==> config.mk <==
export PLATFORM = ihp-sg13g2
export DESIGN_NAME = snoop_emissor_multi
export DESIGN_NICKNAME = d
export VERILOG_FILES = /design/src/rtl/snoop_emissor_multi.sv
export SDC_FILE = /design/constraint.sdc
export NUM_CORES = 1
export LEC_CHECK = 0
export ABC_AREA = 1
export BUFFER_PORTS_ARGS = -buffer_cell sg13g2_buf_2
export CAP_MARGIN = 15
export CELL_PAD_IN_SITES_DETAIL_PLACEMENT = 0
export CELL_PAD_IN_SITES_GLOBAL_PLACEMENT = 2
export CORE_MARGIN = 20
export CORE_UTILIZATION = 42
export CTS_CLUSTER_DIAMETER = 50
export DETAILED_ROUTE_END_ITERATION = 8
export GPL_TIMING_DRIVEN = 0
export PLACE_DENSITY_LB_ADDON = 0.1
export SYNTH_ARGS = -nofsm -noshare
export SYNTH_HDL_FRONTEND = slang
export SYNTH_SLANG_ARGS = --single-unit
==> constraint.sdc <==
create_clock -name clock -period 3.94 [get_ports clock]
set_input_delay 0.591 -clock clock [delete_from_list [all_inputs] [get_ports clock]]
set_output_delay 0.591 -clock clock [all_outputs]
set_load 0.01 [all_outputs]
==> src/rtl/snoop_emissor_multi.sv <==
// MSI/MESI snooping-coherence emitter tracking state and tag for LINES direct-mapped lines.
// Turns each processor access into WRITEBACK / miss / INVALIDATE bus messages and updates the line on completion.
//
// state | meaning
// IDLE  | ready to accept a processor access
// WB    | WRITEBACK of the dirty resident line pending on the bus
// MISS  | READ_MISS, WRITE_MISS or INVALIDATE pending on the bus
// DONE  | completion pulse; line update already applied
module snoop_emissor_multi #(
    parameter int LINES     = 4,
    parameter int TAG_W     = 8,
    parameter int EXCLUSIVE = 0,
    localparam int IDX_W    = $clog2(LINES)
) (
    input  logic                   clock,
    input  logic                   reset,
    input  logic                   req_valid,
    input  logic                   req_write,
    input  logic [IDX_W-1:0]       req_index,
    input  logic [TAG_W-1:0]       req_tag,
    output logic                   req_ready,
    output logic                   bus_valid,
    output logic [2:0]             bus_msg,
    output logic [TAG_W+IDX_W-1:0] bus_addr,
    input  logic                   bus_grant,
    input  logic                   shared_in,
    output logic                   done,
    output logic [1:0]             result
);

    localparam logic [1:0] ST_I = 2'b00;
    localparam logic [1:0] ST_S = 2'b01;
    localparam logic [1:0] ST_M = 2'b10;
    localparam logic [1:0] ST_E = 2'b11;

    localparam logic [2:0] MSG_NONE  = 3'b000;
    localparam logic [2:0] MSG_WMISS = 3'b001;
    localparam logic [2:0] MSG_RMISS = 3'b010;
    localparam logic [2:0] MSG_INV   = 3'b011;
    localparam logic [2:0] MSG_WB    = 3'b100;

    typedef enum logic [1:0] {IDLE, WB, MISS, DONE} fsm_t;

    fsm_t fsm, fsm_nxt;

    logic [1:0]       line_state [LINES];
    logic [TAG_W-1:0] line_tag   [LINES];

    logic             lat_write;
    logic             lat_hit;
    logic [IDX_W-1:0] lat_index;
    logic [TAG_W-1:0] lat_tag;

    logic             write_nxt;
    logic             hit_nxt;
    logic [IDX_W-1:0] index_nxt;
    logic [TAG_W-1:0] tag_nxt;

    logic                   accept;
    logic                   grant;
    logic                   req_hit;
    logic [1:0]             cur_state;
    logic [TAG_W-1:0]       cur_tag;
    logic [1:0]             fill_state;
    logic [2:0]             msg_nxt;
    logic [TAG_W+IDX_W-1:0] addr_nxt;

    assign cur_state = line_state[req_index];
    assign cur_tag   = line_tag[req_index];
    assign req_hit   = (cur_state != ST_I) && (cur_tag == req_tag);
    assign accept    = req_valid && (fsm == IDLE);
    assign grant     = bus_valid && bus_grant;

    // shared_in only matters for a read fill, and only when E is enabled
    assign fill_state = lat_write ? ST_M :
                        ((EXCLUSIVE != 0) && !shared_in) ? ST_E : ST_S;

    always_comb begin
        fsm_nxt   = fsm;
        write_nxt = lat_write;
        hit_nxt   = lat_hit;
        index_nxt = lat_index;
        tag_nxt   = lat_tag;
        msg_nxt   = MSG_NONE;
        addr_nxt  = '0;

        case (fsm)
            IDLE: begin
                if (accept) begin
                    write_nxt = req_write;
                    hit_nxt   = req_hit;
                    index_nxt = req_index;
                    tag_nxt   = req_tag;
                    if (req_hit)
                        fsm_nxt = (req_write && cur_state == ST_S) ? MISS : DONE;
                    else if (cur_state == ST_M)
                        fsm_nxt = WB;
                    else
                        fsm_nxt = MISS;
                end
            end
            WB:      if (grant) fsm_nxt = MISS;
            MISS:    if (grant) fsm_nxt = DONE;
            DONE:    fsm_nxt = IDLE;
            default: fsm_nxt = IDLE;
        endcase

        // Message fields are derived from the next state so they are registered and held until grant
        case (fsm_nxt)
            WB: begin
                msg_nxt  = MSG_WB;
                addr_nxt = {line_tag[index_nxt], index_nxt};
            end
            MISS: begin
                if (hit_nxt)
                    msg_nxt = MSG_INV;
                else if (write_nxt)
                    msg_nxt = MSG_WMISS;
                else
                    msg_nxt = MSG_RMISS;
                addr_nxt = {tag_nxt, index_nxt};
            end
            default: ;
        endcase
    end

    always_ff @(posedge clock) begin
        if (reset) begin
            fsm       <= IDLE;
            lat_write <= 1'b0;
            lat_hit   <= 1'b0;
            lat_index <= '0;
            lat_tag   <= '0;
            req_ready <= 1'b1;
            bus_valid <= 1'b0;
            bus_msg   <= MSG_NONE;
            bus_addr  <= '0;
            done      <= 1'b0;
            result    <= 2'b00;
            for (int i = 0; i < LINES; i++) begin
                line_state[i] <= ST_I;
                line_tag[i]   <= '0;
            end
        end else begin
            fsm       <= fsm_nxt;
            lat_write <= write_nxt;
            lat_hit   <= hit_nxt;
            lat_index <= index_nxt;
            lat_tag   <= tag_nxt;
            req_ready <= (fsm_nxt == IDLE);
            bus_valid <= (fsm_nxt == WB) || (fsm_nxt == MISS);
            bus_msg   <= msg_nxt;
            bus_addr  <= addr_nxt;
            done      <= (fsm_nxt == DONE);
            result    <= (fsm_nxt == DONE) ? {write_nxt, hit_nxt} : 2'b00;

            // E -> M on a write hit needs no bus traffic
            if (accept && req_hit && req_write && cur_state == ST_E)
                line_state[req_index] <= ST_M;

            if (fsm == MISS && grant) begin
                line_state[lat_index] <= fill_state;
                line_tag[lat_index]   <= lat_tag;
            end
        end
    end

endmodule

-- After elaboration in Yosys (flattened, before gate mapping)
Memory sizes are Yosys's and may differ from the RTL's.
Index checks and enable logic that the tools add are counted.
Widths: inputs -> output; s select.
- register bits: 32
- output and inout port bits: 18
- memory bits (writable): 40
- bits in latches: 0
- ROM bits: 0
- memories: 2
- order comparisons: 0
- equal/unequal tests: 10
- shift-type cells: 0
- multiplexer cells: 37
- multiply operators: 0
- div/mod/pow operators: 0
- add/sub/neg operators: 0
- bitwise logic cells: 1
- reductions and logical operators: 16
- memory list (memory ; words ; bits a word ; read ports ; clocked after Yosys merged registers in ; wr ports ; RTL line ; text):
    line_tag ; 4 ; 8 ; 2 ; 0 ; 4 ; 47 ; logic [TAG_W-1:0] line_tag [LINES];
    line_state ; 4 ; 2 ; 1 ; 0 ; 4 ; 46 ; logic [1:0] line_state [LINES];
- operators with widths (cell ; count):
    $mux 2 ; 15
    $mux 8 ; 3
    $pmux 10 s2 ; 1
    $mux 1 ; 16
    $eq 2x2->1 const B ; 6
    $eq 8x8->1 ; 1
    $logic_and 1x1->1 ; 8
    $pmux 2 s4 ; 1
    $reduce_or 8->1 ; 1
    $eq 2x1->1 const B ; 3
    $pmux 3 s2 ; 1
    $reduce_or 2->1 ; 3
    $logic_not 2->1 ; 2
    $reduce_bool 2->1 ; 1
    $logic_or 1x1->1 ; 1
    $not 1->1 ; 1

-- Longest topological paths before layout
Gate-level depths: netlist of run 1.
An unclocked memory read counts as a cell.
- depth in word-level cells: 12
- gate-level depth with buffers: 19
- depth with buffers taken out: 17

-- Worst setup path after synthesis of run 1
No wires, ideal clock.
- path type: input to register
- start: input port req_index[0]
- end: register bus_addr[3]
- stages: 18
- path buffers: 3
- data arrival time: 1.724 ns
- setup slack: 2.098 ns
- path through: buf_16 -> buf_8 -> nand2_1 -> nand3_1 -> nand2_2 -> nand2_2 -> nand2_1 -> nand3_1 -> nor2b_2 -> nand2_2 -> nand2_2 -> nand2_2 -> nand2_2 -> inv_4 -> nor2_2 -> a21oi_2 -> buf_8 -> nor2_2
- longest elaborated chain between the ends: 9
- ends and longest elaborated chain (item ; RTL line ; text):
    start, declared ; 19 ; input logic [IDX_W-1:0] req_index,
    $mem_v2 4x2 ; - ;
    $eq 2x1->1 ; 95 ; fsm_nxt = (req_write && cur_state == ST_S) ? MISS : DONE;
    $logic_and 1x1->1 ; 95 ;
    $mux 1 ; 95 ;
    $mux 2 ; 94 ; if (req_hit)
    $mux 2 ; 89 ; if (accept) begin
    $pmux 2 s4 ; 87 ; case (fsm)
    $eq 2x2->1 or $eq 2x1->1 (tied branches) ; 109 ; case (fsm_nxt)
    $pmux 10 s2 * ; 109 ;
    end signal, assigned ; 153 ; bus_addr <= addr_nxt;
    end, declared ; 24 ; output logic [TAG_W+IDX_W-1:0] bus_addr,
Every way passes the cells marked *; elsewhere a longest branch is shown, timed or not.
A chain may end at the register's enable or synchronous reset.

-- Worst setup path in the final report of run 1
- start: input port req_index[1]
- end: register bus_addr[4]
Same word-level chain as after synthesis.

==> results of run 1 <==
[registers in the layout, indices dropped and copies added, names as in the netlist, 2 cells and up]
signal	cells
line_state	8
fsm	2
lat_index	2
result	2
bus_msg	3
line_tag	32
lat_tag	8
bus_addr	10
[through the flow]
stage	power, mW	area (um2)	hold slack [ns]	worst slack [ns]
2_1_floorplan	1.16	7790	0.266	2.10
3_3_place_gp	1.22	8060	0.284	1.66
3_5_place_dp	1.23	8170	0.284	1.35
4_1_cts	1.75	8600	0.294	1.68
5_1_grt	1.81	8600	0.316	1.50
6_report	1.74	8600	0.291	1.69
[synthesized netlist by cell type]
cell type,n
a21oi_1,20
a21oi_2,1
and2_1,1
buf_1,10
buf_16,2
buf_2,1
buf_8,5
dfrbpq_1,72
inv_1,46
inv_4,1
inv_8,1
nand2_1,134
nand2_2,14
nand2b_1,18
nand3_1,49
nand3b_1,1
nand4_1,2
nor2_1,55
nor2_2,12
nor2b_1,4
nor2b_2,2
nor3_1,7
nor3_2,2
o21ai_1,51
tiehi,1
xnor2_1,2
xor2_1,1
[worst max-delay path, cell delays in order]
cell and delay [ns]:
buf_2 0.07, inv_1 0.07, buf_8 0.08, buf_1 0.20
nand3_1 0.20, nand2_2 0.08, nand2_2 0.04, nand2_1 0.03
nand3_1 0.13, nor2b_2 0.11, nand2_2 0.07, nand2_2 0.04
nand2_2 0.04, nand2_2 0.07, inv_4 0.05, nor2_2 0.09
a21oi_2 0.11, buf_8 0.10, buf_1 0.19, nor2_2 0.08
[path summary, 6_finish.rpt]
check,slack (ns),cells past startpoint,startpoint,to
worst max-delay path,1.69,20,req_index[1],bus_addr[4]
worst min-delay path,0.29,2,line_state[3][0],line_state[3][0]
worst max register to register,2.05,11,fsm[0],bus_addr[7]
worst min register to register,0.29,2,line_state[3][0],line_state[3][0]
[cell families after synthesis]
group	Yosys count	synth area share [%]
other	1	0.0998
XOR/XNOR	3	0.599
flip-flops	72	48.5
AND/OR/NAND/NOR	301	33.9
AO/OA/AOI/OAI	72	9.06
buffers and inverters	66	7.84
[cell type report]
cell class              instances  area [um2]
inverters                      48         279
multi-input cells             376        3170
plain buffers                  18         290
clock inverters                 8        43.5
fillers                      1020        8240
flip-flops and latches         72        3530
repair buffers                 45         381
clock buffers                  17         392
tie cells                      72         523
[metal layers]
layer / part of all wire, % / up-vias
Metal3: 50 / 60
Metal2: 47 / 1574
Metal5: 0 / -
Metal1: - / 1902
Metal4: 3.1 / 0
[where the power goes]
part           switching [mW]  internal (mW)
Combinational           0.128         0.0617
Clock                   0.212          0.312
Sequential            0.00543           1.02
Total                   0.346           1.39
==> metrics.md, run 1 <==
| Metric | Value |
|---|---|
| Hold Violations, Final | 0 |
| FMAX | ~440 MHz |
| Worst EP arrival | 2.46 ns |
| CTS tree | built |
| Fraction of layout cells with a size suffix above 1 | around 13% |
| RSZ-0062 raised after global routing | false |
| CTS HTree Levels | 4 |
| GP Congestion | about 0.46 |
| Post-synthesis sequential area ratio | about half |
| Clock transition at path regs | 0.03 ns |
| PortBufs | 30 |
| Syn Std Cell Area | around 7300 um2 |
| Syn avg cell area | 14.1 um2 |
| Placed Instances | around 630 |
| 1st-iter DRT viols | 111 |
| Max Slew Vio Count | 0 |
| GRT Total Usage | 7.54% |
| Clock skew | 0.00874 ns |
| # clock sinks | 72 |
| DR pass1 iterations | 4 |
| Core area | 16,800 um2 |
| Pwr per Cell Area | 202 nW/um2 |
| Num ports | 34 |
| Die width | about 170 um |
| Root buf cell | buf_4 |
| Setup-failing EPs final | 0 |
| Initial core utilization | 43.2% |
| NumNets Final | between 600 and 700 |
| Final ANT Viol Nets | 0 |
| Minimum clock period | about 2.3 ns |
| Worst hold-check path type | reg2reg |
| Number of distinct library cells after synthesis | 27 |
| P_leak | 548 nW |
| Overflow after GRT | 0 |
| Post-CTS setup buffer count | 0 |
| Fin Setup TNS | 0 ns |
| Fin crit share | 57.1% |
| Pins over their fanout limit | 1 |
| Vias in the first global route | 3,558 |
| Synth Warn # | 1 |
| Layout area overhead | 18.3% |
| CTS Buf Count | 17 |
| Clock tree buffer depth | 2 |
| Core Rows | 34 |
| GR Util Metal3 | a little over an eighth |
| Metal2 global-route usage | 17.5% |
| Clock Latency Late Sink | 0.34 ns |
| WP data required | 4.15 ns |
| Post-CTS Hold Fix Bufs | 0 |
| Gate Count Post-Synth | 515 |
| Most common cell after layout, fill and taps aside | nand2_1 |
| Failing checks | max-fanout violations |
| Synth top area cells | dfrbpq_1 49%, nand2_1 13%, o21ai_1 6.4%, nand3_1 6.1%, nor2_1 5.5% |
| FF+latch count, synth | 72 |
| Vias per Instance | 5.39 |
| GR peak layer | Metal2 |
| Most frequent cells in the layout | 134 x nand2_1, 72 x dfrbpq_1, 72 x tiehi, 55 x nor2_1, 54 x inv_1 |
| Top-area cell type share of the netlist area | 48.5% |
| Pin count of the biggest net entering global routing | 17 |
| Total of max-cap violations | 0 |
| Metal4 Use GR | 0.125% |
| Area leader, netlist | dfrbpq_1 |
| Post-route non-filler standard cell count | between 600 and 700 |
| Post-Route WL | about 16 mm |
| First-pass GRT wire length | 23.9 mm |
| Crit path max fanout | 8 |
| Crit. End Element | flip-flop |
| Post-route Metal2 wirelength | 7.30 mm |
| Fin util | 51.1% |
| Die footprint | 29,400 um2 |
| Via count | roughly 3,500 |
| Outcome | complete, but fails checks |
| Tap cells | 0 |
| Worst slew margin | 83.5% |
| Peak VDD IR | approximately 3.7 mV |
| WL/cell | 23.6 um |
| Metal4 routed WL | a little under 500 um |
| Post-CTS Resized | 0 |
| Critical path class | in2reg |
| Die Y | 172 um |
| DP HPWL | 12.2 mm |
| Tightest Pin Transition | between 0.4 and 0.5 ns |
| Inserted Diodes | 0 |
| DRC | 0 |
| Startpoint Class | input pin |
| Antenna violations before repair | 0 |
| Routed Metal3 length | 7.71 mm |
(Power assumes the default switching activity.)
==> run 2: changes to the inputs <==
- ABC_AREA: 1 -> 0
- clock period: 3.94 -> 2.2 ns (I/O delays scaled with it)
==> metrics.md, run 2 <==
| Metric | Value |
|---|---|
| Total of max-cap violations | 0 |
| Crit path max fanout | 8 |
| Area leader, netlist | dfrbpq_1 |
| Most frequent cells in the layout | 76 x nand2_1, 72 x dfrbpq_1, 72 x tiehi, 36 x buf_1, 34 x buf_2 |
| PortBufs | 30 |
| Vias in the first global route | 3,142 |
| Critical path class | in2reg |
| NumNets Final | 529 |
| Inserted Diodes | 0 |
| Clock Latency Late Sink | 0.34 ns |
| Post-Route WL | 14.1 mm |
| Post-synthesis sequential area ratio | 50.9% |
| Post-CTS Resized | 0 |
| GRT Total Usage | 7.10% |
| Top cells by count, synth | 76 x nand2_1, 72 x dfrbpq_1, 31 x a21oi_1 |
| Setup-failing EPs final | 0 |
| Worst EP arrival | 2.24 ns |
| CTS tree | built |
| Fin Setup TNS | 0 ns |
| Via count | ~3,000 |
| Startpoint Class | input pin |
| Overflow after GRT | 0 |
| Outcome | complete, but fails checks |
| Number of distinct library cells after synthesis | 31 |
| Core area | 16,000 um2 |
| Synth top area cells | dfrbpq_1 51%, nand2_1 8.0%, mux4_1 7.7%, mux2_1 6.5%, a21oi_1 4.1% |
| FMAX | 495 MHz |
| Core Rows | 33 |
| Minimum clock period | around 2.0 ns |
| Final ANT Viol Nets | 0 |
| Die Y | 168 um |
| Syn Std Cell Area | 6930 um2 |
| Register area | about 3500 um2 |
| Pin count of the biggest net entering global routing | 17 |
| Critical path's most frequent cell | buf_1 |
| Fin crit share | 91.8% |
| Pwr per Cell Area | 359 nW/um2 |
| Post-CTS setup buffer count | 0 |
| CTS HTree Levels | 4 |
| Post-CTS Hold Fix Bufs | 0 |
| Largest stage delay, worst path | between 0.3 and 0.4 ns |
| Syn avg cell area | 18.6 um2 |
| Die footprint | 28,400 um2 |
| DRC | 0 |
| Root buf cell | buf_4 |
| Top FF cell, synth | dfrbpq_1 |
| Post-synthesis compound-gate area fraction | 7.15% |
| Largest register FFs | 32 |
| FF+latch count, synth | 72 |
| GP Congestion | 0.473 |
| Largest family of logic cells by synthesized area | simple AND/OR/NAND/NOR gates |
| Worst slew margin | between 70% and 80% |
| Clock tree buffer depth | 2 |
| RSZ-0062 raised after global routing | false |
| Fraction of layout cells with a size suffix above 1 | ~11% |
| Hold Violations, Final | 0 |
| DP HPWL | between 10 and 15 mm |
| Clock transition at path regs | 0.03 ns |
| Mux cell area share after synthesis | between 10% and 20% |
| P_leak | 518 nW |
| Fillers | 913 |
| Count leader, synth | nand2_1 |
| Post-synthesis xor/xnor area fraction | ~2.7% |
| Vias per Instance | 5.76 |
| CP Cell Sequence | buf_16 -> buf_16 -> buf_1 -> mux4_1 -> xnor2_1 -> nand4_1 -> buf_2 -> buf_1 -> or3_1 -> o21ai_1 -> buf_2 -> buf_1 -> nand3_1 -> nand2_1 |
| # clock sinks | 72 |
| First-pass GRT wire length | 21.8 mm |
| Largest registers | line_tag (32), bus_addr (10) |
| Multi-input gate area | 3080 um2 |
| Crit. End Element | flip-flop |
| Die width | between 150 and 200 um |
| DR pass1 iterations | 4 |
| Gate Count Post-Synth | approximately 370 |
| Clock skew | 0.00379 ns |
| Tap cells | 0 |
| Tightest Pin Transition | 0.578 ns |
| WP data required | roughly 2.4 ns |
| Area share of and/or/nand/nor cells after synthesis | 20.0% |
| Initial core utilization | 43.3% |
| Synth Warn # | 1 |
| Top-area cell type share of the netlist area | approximately half |
| Antenna violations before repair | 0 |
| Fin util | a little over 50% |
| Layout area overhead | 19.7% |
| Num ports | 34 |
| Most flops, register | line_tag |
| Max Slew Vio Count | 0 |
| Most common cell after layout, fill and taps aside | nand2_1 |
| Worst hold-check path type | in2reg |
| Worst path slowest cell | mux4_1 |
| Pins over their fanout limit | 1 |
| Peak VDD IR | between 6 and 7 mV |
| WL/cell | 27.2 um |
| Failing checks | max-fanout violations |
| CTS Buf Count | 17 |
| 1st-iter DRT viols | 110 |
==> run 2: cell count changes after synthesis, moves of 14 or more <==
cell     previous run  this run
o21ai_1            51        18
mux2_1              0        25
nor2_1             55        13
inv_1              46         5
nand2_2            14         0
mux4_1              0        14
nand2_1           134        76
nand3_1            49        19
==> run 2: cell families (layout without fill, tap and decap cells) <==
| logic type | after synthesis | in the layout |
|---|---|---|
| and+or+nand+nor | 165 | 165 |
| DFF | 72 | 72 |
| AOI/OAI and AO/OA | 53 | 53 |
| muxes | 40 | 40 |
| buffers and inverters | 29 | 104 |
| xor gates and xnor gates | 13 | 13 |
| other | 1 | 72 |
==> run 2: cell type report <==
| class | count | area share (%) |
|---|---|---|
| clock buffers | 17 | 4.72 |
| plain buffers | 24 | 3.50 |
| multi-input cells | 271 | 37.1 |
| clock inverters | 8 | 0.525 |
| inverters | 5 | 0.328 |
| repair buffers | 50 | 5.03 |
| tie cells | 72 | 6.30 |
| flip-flops and latches | 72 | 42.5 |
==> run 2: per-layer routing <==
layer   vias up  track usage, %  wire length (um)
Metal1     1573               -                 -
Metal2     1386            16.6              7110
Metal3       28            12.3              6900
Metal4        0               0               106
Metal5        -               0                 0
==> run 2: path summary, 6_finish.rpt <==
kind,startpoint,endpoint,slack [ns],cells after the start
worst min-delay path,req_tag[2],lat_tag[2],0.20,3
worst min register to register,line_state[2][0],line_state[2][0],0.31,2
worst max-delay path,req_index[0],bus_addr[8],0.18,14
worst max register to register,fsm[1],line_tag[2][5],0.22,8
==> run 2: per-stage QoR <==
stage / worst slack, ns / power [mW] / hold WS (ns) / cells / instance area, um2
2_1_floorplan: 0.558 / 1.99 / 0.281 / 444 / 7440
3_3_place_gp: 0.146 / 2.05 / 0.292 / 474 / 7710
3_5_place_dp: -0.159 / 2.06 / 0.297 / 494 / 7860
4_1_cts: 0.192 / 2.99 / 0.195 / 519 / 8300
5_1_grt: 0.00804 / 3.07 / 0.194 / 519 / 8300
6_report: 0.180 / 2.98 / 0.205 / 519 / 8300
==> run 2: power by group <==
part / internal [mW] / switching, mW
Combinational: 0.105 / 0.115
Sequential: 1.81 / 0.0156
Clock: 0.559 / 0.373
==> run 2: worst max-delay path, delay by kind of cell <==
family | cells | cell delay, ns
AO/OA/AOI/OAI | 1 | 0.13
XOR/XNOR | 1 | 0.09
buffers and inverters | 7 | 0.91
multiplexers | 1 | 0.31
AND/OR/NAND/NOR | 4 | 0.45
==> run 3: changes to the inputs <==
- RECOVER_POWER: not set -> 25
- REMOVE_ABC_BUFFERS: not set -> 1
- SKIP_CTS_REPAIR_TIMING: not set -> 1
==> metrics.md, run 3 (synthesis gave the netlist of run 2 again) <==
| Metric | Value |
|---|---|
| Outcome | complete, but fails checks |
| Failing checks | max-fanout violations |
| Worst hold start | req_tag[0] |
| Num ports | 34 |
| Die footprint | approximately 28,000 um2 |
| Worst slew margin | approximately 79% |
| Initial core utilization | 43.3% |
| DR pass1 iterations | 4 |
| Pins over their fanout limit | 1 |
| Most flops, register | line_tag |
| Fraction of layout cells with a size suffix above 1 | 7.69% |
| GP Congestion | 0.481 |
| Vias in the first global route | 2,988 |
| Largest registers | line_tag (32), bus_addr (10) |
| Inserted Diodes | 0 |
| CTS HTree Levels | 4 |
| WP data required | 2.41 ns |
| Tightest Pin Transition | 0.528 ns |
| 1st-iter DRT viols | 158 |
| Die width | 168 um |
| WL/cell | 29.3 um |
| Critical path class | in2reg |
| Core area | about 16,000 um2 |
| NumNets Final | 517 |
| Max Slew Vio Count | 0 |
| First-pass GRT wire length | roughly 22 mm |
| Routed Metal3 length | approximately 6.4 mm |
| P_leak | 523 nW |
| Root buf cell | buf_4 |
| Fin crit share | 90.3% |
| Clock Latency Late Sink | 0.34 ns |
| Most common cell after layout, fill and taps aside | nand2_1 |
| Overflow after GRT | 0 |
| Most frequent cells in the layout | 76 x nand2_1, 72 x dfrbpq_1, 72 x tiehi, 42 x buf_1, 31 x a21oi_1 |
| DRC | 0 |
| Metal4 routed WL | 676 um |
| Fin util | between 50% and 60% |
| R2R Setup Slk | 0.22 ns |
| Tap cells | 0 |
| DP HPWL | 11.0 mm |
| Final ANT Viol Nets | 0 |
| # clock sinks | 72 |
| Die Y | 168 um |
| Pwr per Cell Area | 367 nW/um2 |
| Core Rows | 33 |
| Worst R2R Start | fsm[0] |
| Pin count of the biggest net entering global routing | 17 |
| Clock transition at path regs | 0.03 ns |
| Worst EP arrival | 2.20 ns |
| Post-route Metal2 wirelength | a little under 8 mm |
| FMAX | 504 MHz |
| Peak VDD IR | ~3.3 mV |
| CTS tree | built |
| Via count | 2,975 |
| GRT Total Usage | roughly 7.4% |
| Hold Violations, Final | 0 |
| CTS Buf Count | 17 |
| Crit path max fanout | 8 |
| Worst hold-check path type | in2reg |
| Antenna violations before repair | 0 |
| Clock skew | 0.00482 ns |
| Minimum clock period | 1.99 ns |
| WHS | slightly above 0.2 ns |
| Clock tree buffer depth | 2 |
| Post-Route WL | 14.8 mm |
| RSZ-0062 raised after global routing | false |
| Crit. End Element | flip-flop |
| Startpoint Class | input pin |
| Layout area overhead | 16.7% |
| Largest register FFs | 32 |
| Crit path from | req_index[0] |
| Vias per Instance | 5.87 |
| Total of max-cap violations | 0 |
| Setup-failing EPs final | 0 |
| PortBufs | 32 |
-- run 3: cell type report --
type,count,area (um2)
clock buffers,17,392
clock inverters,8,43.5
fillers,950,7900
inverters,5,27.2
multi-input cells,271,3080
flip-flops and latches,72,3530
tie cells,72,523
repair buffers,62,497
-- run 3: worst paths after layout --
check,endpoint,cells past startpoint
max,result[0],11
min,lat_tag[0],3
max reg2reg,bus_addr[5],9
min reg2reg,line_tag[2][5],2
-- run 3: worst max-delay path, stage by stage --
cell	delay, ns
buf_2	0.13
buf_4	0.19
mux4_1	0.25
xnor2_1	0.10
nand4_1	0.22
buf_1	0.20
nor2_1	0.09
a21oi_1	0.18
buf_2	0.20
nor3_1	0.17
nor2b_1	0.13
-- run 3: power breakdown --
group	switching (mW)	internal, mW
sequential	0.0141	1.81
clock	0.373	0.559
combinational	0.120	0.0911
-- run 3: through the flow --
stage	area (um2)	total power, mW	cells	TNS, ns	setup WS, ns
6_report	8080	2.96	507	0	0.214
2_1_floorplan	7150	1.96	420	0	0.508
5_1_grt	8080	3.06	507	0	0.0991
4_1_cts	8090	2.99	506	-3.92	-0.279
3_3_place_gp	7440	2.04	452	-11.20	-0.499
3_5_place_dp	7650	2.05	481	-15.22	-0.628
-- run 3: metal layers --
| layer | GRT usage [%] | part of all wire (%) | vias up |
|---|---|---|---|
| Metal1 | - | - | 1551 |
| Metal2 | 19.4 | 52 | 1348 |
| Metal3 | 11.1 | 43 | 74 |
| Metal4 | 0.0645 | 4.6 | 2 |
| Metal5 | 0 | 0.040 | - |
